--- src/rtl/mult_pkg.sv ---
// rtl/mult_pkg.sv - shared constants and state encoding for the sequential multiplier
package mult_pkg;

    // Operand width used when an instance does not override WIDTH.
    localparam int DEFAULT_WIDTH = 4;

    // Controller state encoding. 2'd3 is unused and steers back to idle.
    typedef enum logic [1:0] {
        ST_IDLE    = 2'd0,
        ST_CALC    = 2'd1,
        ST_DONE    = 2'd2,
        ST_ILLEGAL = 2'd3
    } state_t;

endpackage

--- src/rtl/mult_control.sv ---
// rtl/mult_control.sv - sequencing FSM and iteration counter for the shift-add multiplier
module mult_control
    import mult_pkg::*;
#(
    parameter int WIDTH = DEFAULT_WIDTH
) (
    input  logic                         clk,
    input  logic                         reset,
    input  logic                         start,
    input  logic                         step_last,
    output logic                         load,
    output logic                         shift_en,
    output logic                         busy,
    output logic                         done,
    output logic [$clog2(WIDTH+1)-1:0]   count
);

    localparam int CW = $clog2(WIDTH + 1);

    state_t state;
    state_t state_next;

    // State register; reset aborts any operation in flight.
    always_ff @(posedge clk or posedge reset) begin
        if (reset) begin
            state <= ST_IDLE;
        end else begin
            state <= state_next;
        end
    end

    // Next-state and control decode. Start is only honoured in idle, so a
    // request raised while busy is simply dropped.
    always_comb begin
        state_next = state;
        load       = 1'b0;
        shift_en   = 1'b0;
        busy       = 1'b0;
        done       = 1'b0;
        case (state)
            ST_IDLE: begin
                if (start) begin
                    load       = 1'b1;
                    state_next = ST_CALC;
                end
            end
            ST_CALC: begin
                busy     = 1'b1;
                shift_en = 1'b1;
                if (step_last) begin
                    state_next = ST_DONE;
                end
            end
            ST_DONE: begin
                busy       = 1'b1;
                done       = 1'b1;
                state_next = ST_IDLE;
            end
            default: begin
                state_next = ST_IDLE;
            end
        endcase
    end

    // Step counter: cleared on accept, advances once per shift-add step.
    // It reaches at most WIDTH, which always fits in CW bits.
    always_ff @(posedge clk or posedge reset) begin
        if (reset) begin
            count <= '0;
        end else if (load) begin
            count <= '0;
        end else if (shift_en) begin
            count <= count + CW'(1);
        end
    end

endmodule

--- src/rtl/seq_multiplier.sv ---
// rtl/seq_multiplier.sv - multi-cycle unsigned shift-add multiplier datapath
module seq_multiplier
    import mult_pkg::*;
#(
    parameter int WIDTH = DEFAULT_WIDTH
) (
    input  logic                 clk,
    input  logic                 reset,
    input  logic                 start,
    input  logic [WIDTH-1:0]     a,
    input  logic [WIDTH-1:0]     b,
    output logic                 busy,
    output logic                 done,
    output logic [2*WIDTH-1:0]   product
);

    localparam int CW = $clog2(WIDTH + 1);

    logic                load;
    logic                shift_en;
    logic                step_last;
    logic [CW-1:0]       count;
    logic [WIDTH-1:0]    mcand;
    logic [2*WIDTH-1:0]  p;
    logic [WIDTH:0]      sum;

    mult_control #(
        .WIDTH (WIDTH)
    ) u_control (
        .clk       (clk),
        .reset     (reset),
        .start     (start),
        .step_last (step_last),
        .load      (load),
        .shift_en  (shift_en),
        .busy      (busy),
        .done      (done),
        .count     (count)
    );

    // The step now in progress is the final one of this operation.
    assign step_last = (count == CW'(WIDTH - 1));

    // One WIDTH-bit add per step into the upper half; the extra bit keeps the carry.
    always_comb begin
        sum = {1'b0, p[2*WIDTH-1:WIDTH]};
        if (p[0]) begin
            sum = {1'b0, p[2*WIDTH-1:WIDTH]} + {1'b0, mcand};
        end
    end

    // Operand capture on accept, then shift {carry, upper, lower} right each step
    // so the carry lands in the top bit and the consumed multiplier bit drops out.
    always_ff @(posedge clk or posedge reset) begin
        if (reset) begin
            mcand <= '0;
            p     <= '0;
        end else if (load) begin
            mcand <= a;
            p     <= {{WIDTH{1'b0}}, b};
        end else if (shift_en) begin
            p <= {sum, p[WIDTH-1:1]};
        end
    end

    // P only moves between accept and done, so it doubles as the held result.
    assign product = p;

endmodule
--- config.mk ---
export PLATFORM = asap7
export DESIGN_NAME = seq_multiplier
export DESIGN_NICKNAME = d
export VERILOG_FILES = /design/src/rtl/mult_pkg.sv /design/src/rtl/mult_control.sv /design/src/rtl/seq_multiplier.sv
export SDC_FILE = /design/constraint.sdc
export NUM_CORES = 1
export LEC_CHECK = 0
export BUFFER_PORTS_ARGS = -buffer_cell BUFx2_ASAP7_75t_R
export CAP_MARGIN = 20
export CORE_ASPECT_RATIO = 1.4
export CORE_UTILIZATION = 41
export CORNER = TC
export DETAILED_ROUTE_END_ITERATION = 7
export HOLD_SLACK_MARGIN = 6.0
export PLACE_DENSITY = 0.66
export SLEW_MARGIN = 20
export SYNTH_ARGS = -nofsm -noshare
export SYNTH_HDL_FRONTEND = slang
export SYNTH_SLANG_ARGS = --single-unit
--- constraint.sdc ---
# times in ps, capacitances in fF
create_clock -name clk -period 200 [get_ports clk]
set_input_delay 40 -clock clk [delete_from_list [all_inputs] [get_ports clk]]
set_output_delay 40 -clock clk [all_outputs]
set_load 1 [all_outputs]
==> results of run 1 <==
==> final timing paths <==
kind | to | slack (ps) | depth (start not counted)
max in group asynchronous | product[5] | 146 | 2
min | mcand[0] | 13 | 2
max reg2reg | product[6] | -40 | 7
min in group asynchronous | product[7] | 26 | 2
max | busy | -48 | 4
min reg2reg | product[3] | 73 | 2
==> power by group through the flow <==
stage / clock, W / sequential (W) / combinational, W
2_1_floorplan: 0 / 0.000216 / 0.000295
3_3_place_gp: 0 / 0.000205 / 0.000428
3_5_place_dp: 0 / 0.000207 / 0.000433
4_1_cts: 0.0000704 / 0.000203 / 0.000505
5_1_grt: 0.0000734 / 0.000205 / 0.000563
6_report: 0.0000709 / 0.000202 / 0.000543
==> layout make-up <==
cell class | count | area, um2
inverters | 15 | 0.729
multi-input cells | 60 | 6.79
tie cells | 17 | 0.744
flip-flops and latches | 17 | 6.44
well taps | 50 | 1.46
clock buffers | 4 | 0.423
repair buffers | 53 | 4.93
fillers | 188 | 11.6
==> cells in the final DEF, fill, tap and decap left out, drive strengths merged, types with 2 or more instances in the layout <==
cell / instances
OR2: 4
TIEHI: 17
NAND2: 3
INV: 15
OR3: 5
OA21: 6
AO21: 9
MAJ: 2
AND3: 4
OAI21: 3
AND2: 5
AO32: 7
BUF: 57
DFFASRHQN: 17
==> metal layers <==
layer,up-vias,routed length [um]
M1,458,-
M2,675,104
M3,58,200
M4,22,17
M5,0,19
M6,0,0
M7,-,0
==> flip-flops by register name, summed over array words and instances, names as in the netlist <==
| signal | cells |
|---|---|
| product | 8 |
| mcand | 4 |
| u_control.count | 3 |
| u_control.state | 2 |
==> logic make-up after synthesis <==
group           Yosys count  synth area share, %
fa+ha+maj                 3                 3.31
other cells               1                0.311
simple gates             27                 19.8
compound gates           29                 22.4
xor+xnor                  1                 1.14
buf+inv                  18                 7.35
flops                    17                 45.8
==> stage by stage <==
stage | total power, W | TNS (ps) | cells | area (um2) | setup WS (ps)
2_1_floorplan | 0.000511 | -94.8 | 112 | 14.8 | -31.1
3_3_place_gp | 0.000633 | -30.7 | 196 | 19.0 | -14.1
3_5_place_dp | 0.000640 | -48.2 | 196 | 19.0 | -20.3
4_1_cts | 0.000778 | -308 | 212 | 20.8 | -45.1
5_1_grt | 0.000841 | -628 | 216 | 21.5 | -54.2
6_report | 0.000816 | -528 | 216 | 21.5 | -47.5
==> worst register-to-register path: cells and delay by family, from the launching register on <==
| kind | cells | stage delay [ps] |
|---|---|---|
| simple gates | 2 | 40 |
| buf+inv | 3 | 61 |
| compound gates | 2 | 57 |
| flops | 1 | 71 |
==> synth_stat cells <==
cell type	n
DFFASRHQNx1	17
INVx1	12
AO21x1	9
AO32x1	7
OA21x2	6
AND2x2	4
AND3x1	4
OR2x2	4
OR3x1	4
INVx2	3
NAND2x1	3
OAI21x1	3
MAJx2	2
AND2x4	1
AND4x1	1
AND5x1	1
AOI211x1	1
AOI21x1	1
BUFx2	1
BUFx4f	1
BUFx6f	1
FAx1	1
NAND3x2	1
NOR2x2	1
OA211x2	1
OA222x2	1
OR3x2	1
OR4x1	1
OR5x1	1
TIEHIx1	1
XOR2x2	1
==> repair_timing <==
action | CTS | global route
endpoints found under the setup margin | 18 | 22
gates resized for setup | 11 | 8
setup buffers | 11 | 6
pin swaps | 4 | 10
cloned | 1 | 0
==> out/qor.yml, run 1 <==
post_drt_wl_per_cell_um: 1.58
grt-busiest-layer: "M3"
place.port_buffers: 20
violations: "setup timing"
detail-route-antenna-nets: 0
drive_gt1_share_pct: 52.4
synth.area.top_cells: "DFFASRHQNx1 (46%), AO32x1 (5.8%), AO21x1 (5.6%)"
hold_class: "in2reg"
crit_chain: "BUFx3, AND2x2, OR2x2, BUFx2"
cts_max_level: 1
swShare_pct: 36.5
avgSynthCellArea_um2: 0.147
cts.path.max_buffers: 2
clk_pin_slew_ps: 35
first_pass_iters: 4
worstPathArrival_ps: 208
die_h_um: 8.93
pwr_density_cell_nw_per_um2: 37900
root_buffer: "BUFx2"
start_util_pct: 42.5
maxSlewViolCount: 0
grt_max_degree: 18
yosysTopAreaCell: "DFFASRHQNx1"
gr-usage-m4_pct: 1.32
clk-insertion-delay-late_ps: 46
hpwlAfterDp_um: 241
place_congestion: 0.489
syn_inst: 96
viasPerCell: 5.62
critPathLaunchType: "flop"
cts_buffers: 3
grt_usage_pct: 6.67
clkPwrFrac_pct: 8.7
drt-total-wl_um: 342
p_comb_share_pct: 66.6
core.rowCount: 25
grt_pass1_wl_um: 527
cts_hold_buffers: 0
cts_sinks: 17
max_stage_delay_ps: 71
final_util_pct: 64.9
worst_pin_slew_ps: 153
synth_seq_cells: 17
crit_start: "u_control.state[0]"
hold_ws_ps: 12.5
pwr-share-seq_pct: 24.7
worstPathRequired_ps: 160
core_area_um2: 33.2
cts_tree: "built"
final.min_clock_period_ps: 248
hp-start: "a[0]"
slowest_stage: "DFFASRHQNx1"
finalCritPeriodShare_pct: 124
end_kind: "output pin"
relSlewSlack_pct: 52.1
die_width_um: 6.95
p_leak_nw: 16.8
hold_violations: 0
status: "finished, violations left"
crit_buf_inv: 2
nNetsFinal: 179
io_pins: 21
rsz0062_at_grt: "yes"
switchingPower_w: 0.000298
grt_pass1_vias: 1209
reg2reg_from: "u_control.state[0]"
grt_util_m3_pct: 16.0
yosysTopAreaCellShare_pct: 45.8
yosysWarnings: 1
first_iter_violations: 27
gr-total-overflow: 0
worst-setup-path-type: "reg2out"
vias: 1213
yosysSeqAreaShare_pct: 45.8
max_freq_mhz: 4040
synth_area_um2: 14.1
cpLargestDelayFamily: "flip-flops"
use_m2_pct: 12.0
skew_ps: 5.03
worstPathMaxFanout: 2
drc_errors: 0
syn_to_final_growth_pct: 52.8
finalSetupViolations: 21
die_area_um2: 62.1
drv_cap: 0
num_antenna_cells: 0
fin_ws_ps: -47.5
internal-power_w: 0.000518
ir_worst_vdd_uv: 12700
synth.distinct_cells: 31
(Power assumes the default switching activity.)
==> run 2, diff against run 1 <==
--- a/config.mk
+++ b/config.mk
@@ -5,7 +5,7 @@
 export SDC_FILE = /design/constraint.sdc
 export NUM_CORES = 1
 export LEC_CHECK = 0
-export BUFFER_PORTS_ARGS = -buffer_cell BUFx2_ASAP7_75t_R
+export BUFFER_PORTS_ARGS = -buffer_cell BUFx3_ASAP7_75t_R
 export CAP_MARGIN = 20
 export CORE_ASPECT_RATIO = 1.4
 export CORE_UTILIZATION = 41
==> run 2 against run 1 <==
Compared with the run above: the flow still finishes with violations (setup timing); sequential power hardly changed; total power is 2.3% lower; register-to-register slack worse by 10 ps; clock power is 25% lower; largest power group unchanged; combinational power hardly changed; design area is 0.75% higher.
==> out/qor.yml, run 2 (synthesized netlist as in run 1, its figures left out) <==
status: "finished, violations left"
detail-route-antenna-nets: 0  # unchanged
rrSetupSlack_ps: -50  # -10 ps
viasPerCell: 5.53  # -1.6%
vias: 1194  # -1.6%
drt-total-wl_um: 332  # -2.9%
hold_class: "in2reg"
largest_register_ff_count: 8  # unchanged
crit_buf_inv: 3  # +1
die_area_um2: 62.1  # unchanged
skew_ps: 3.66  # -1.38 ps
grt_pass1_vias: 1173  # -3.0%
internal-power_w: 0.000504  # -2.7%
grt_pass1_wl_um: 514  # -2.5%
crit_chain: "BUFx6f, BUFx3, BUFx6f, NAND3x2, OA21x2, AO32x1, OR3x2"
hpwlAfterDp_um: 240  # -0.58%
pwr-share-seq_pct: 25.5  # +0.8 points
ir_worst_vdd_uv: 12600  # -0.80%
io_pins: 21  # unchanged
cpLargestDelayFamily: "flip-flops"
r2r.worst_path.cells: 7  # unchanged
max_stage_delay_ps: 78  # +8 ps
syn_to_final_growth_pct: 53.9
maxSlewViolCount: 0  # unchanged
worstPathArrival_ps: 280  # +72 ps
clk_pin_slew_ps: 31  # -4 ps
grt_usage_pct: 6.56  # -0.11 points
cts_tree: "built"
worstPathRequired_ps: 229  # +69 ps
finalCritPeriodShare_pct: 125  # +1.4 points
reg2reg_to: "product[6]"
layout_common_cells: "BUFx3 (44), DFFASRHQNx1 (17), TIEHIx1 (17)"
p_leak_nw: 17.3  # +3.0%
start_util_pct: 42.5  # unchanged
worst-setup-path-type: "reg2reg"
p_comb_share_pct: 67.9  # +1.3 points
post_drt_wl_per_cell_um: 1.54  # -2.9%
rsz0062_at_grt: "yes"
pwr_density_cell_nw_per_um2: 36800  # -3.0%
core_area_um2: 33.2  # unchanged
finalSetupViolations: 21  # unchanged
place.port_buffers: 20  # unchanged
slowest_stage: "DFFASRHQNx1"
clkPwrFrac_pct: 6.6  # -2.1 points
cp-endpoint: "product[6]"
die_width_um: 6.95  # unchanged
first_iter_violations: 25  # -7.4%
num_antenna_cells: 0  # unchanged
mostFrequentLayoutCell: "BUFx3"
final.min_clock_period_ps: 250  # +2.77 ps
pre_cts_ws_ps: -17.4  # +2.89 ps
worst_pin_slew_ps: 149  # -3.90 ps
timing.setup.tns_ps: -693  # -165 ps
cts.path.max_buffers: 2  # unchanged
cts_buffers: 3  # unchanged
drc_errors: 0  # unchanged
crit_start: "u_control.state[0]"
place_congestion: 0.503  # +2.7%
root_buffer: "BUFx2"
path_common_cell: "BUFx6f"
gr-total-overflow: 0  # unchanged
cts_sinks: 17  # unchanged
nNetsFinal: 179  # unchanged
switchingPower_w: 0.000293  # -1.5%
first_pass_iters: 3  # -1
worstPathMaxFanout: 3  # +1
end_kind: "flop"
hold_violations: 0  # unchanged
worst-path-stages: 7  # +3
core.rowCount: 25  # unchanged
drive_gt1_share_pct: 52.4  # unchanged
final_util_pct: 65.4  # +0.48 points
drv_cap: 0  # unchanged
die_h_um: 8.93  # unchanged
reg2reg_from: "u_control.state[0]"
cts_hold_buffers: 0  # unchanged
critPathLaunchType: "flop"
clk-insertion-delay-late_ps: 45  # about the same
violations: "setup timing"
fin_ws_ps: -50.3  # -2.77 ps
max_freq_mhz: 3990  # -1.1%
grt_max_degree: 18  # unchanged
cts_max_level: 1  # unchanged
swShare_pct: 36.8  # +0.28 points
relSlewSlack_pct: 53.3  # +1.2 points
[run 2: worst min-delay path by stage]
stage,from,endpoint,depth (start not counted)
after floorplan,a[0],mcand[0],1
after global placement,a[0],mcand[0],2
after detailed placement,a[1],mcand[1],2
after CTS,a[1],mcand[1],2
after global routing,a[1],mcand[1],2
final,a[1],mcand[1],2
[run 2: power groups by stage]
| stage | sequential [W] | clock (W) | combinational [W] |
|---|---|---|---|
| after global routing | 0.000207 | 0.0000559 | 0.000562 |
| after floorplan | 0.000216 | 0 | 0.000295 |
| after CTS | 0.000204 | 0.0000531 | 0.000508 |
| after detailed placement | 0.000208 | 0 | 0.000441 |
| final | 0.000203 | 0.0000529 | 0.000541 |
| after global placement | 0.000207 | 0 | 0.000437 |
[run 2: cell type report]
cell class              count  area (um2)
tie cells                  17       0.744
multi-input cells          60        6.85
clock buffers               4       0.292
flip-flops and latches     17        6.44
repair buffers             53        5.16
fillers                   173        11.5
inverters                  15       0.729
well taps                  50        1.46
[run 2: worst reg2reg max path: stages, from the launching register on]
cell and delay (ps):
DFFASRHQNx1 78, BUFx6f 28, BUFx3 18, BUFx6f 18, NAND3x2 20, OA21x2 29
AO32x1 26, OR3x2 17
[run 2: timing repair]
| item | CTS | global route |
|---|---|---|
| setup endpoints to repair | 19 | 23 |
| pin swaps | 5 | 8 |
| setup buffers | 12 | 5 |
| gates resized for setup | 9 | 8 |
| gates cloned | 1 | 0 |
[run 2: metal layers]
layer  global-route usage (%)  vias to the layer above  wire length, um
M7                          0                        -                0
M6                          0                        0                0
M5                       3.08                        0               18
M4                       1.45                       22               13
M3                       15.4                       45              191
M1                          -                      458                -
M2                       11.6                      669              108
[run 2: stage by stage]
stage	power (W)	instance area [um2]	cells	hold slack [ps]
final	0.000797	21.7	216	12.3
after global placement	0.000644	19.2	195	66.0
after floorplan	0.000511	14.8	112	50.7
after CTS	0.000764	21.0	212	11.4
after global routing	0.000825	21.7	216	9.06
after detailed placement	0.000649	19.2	195	66.3
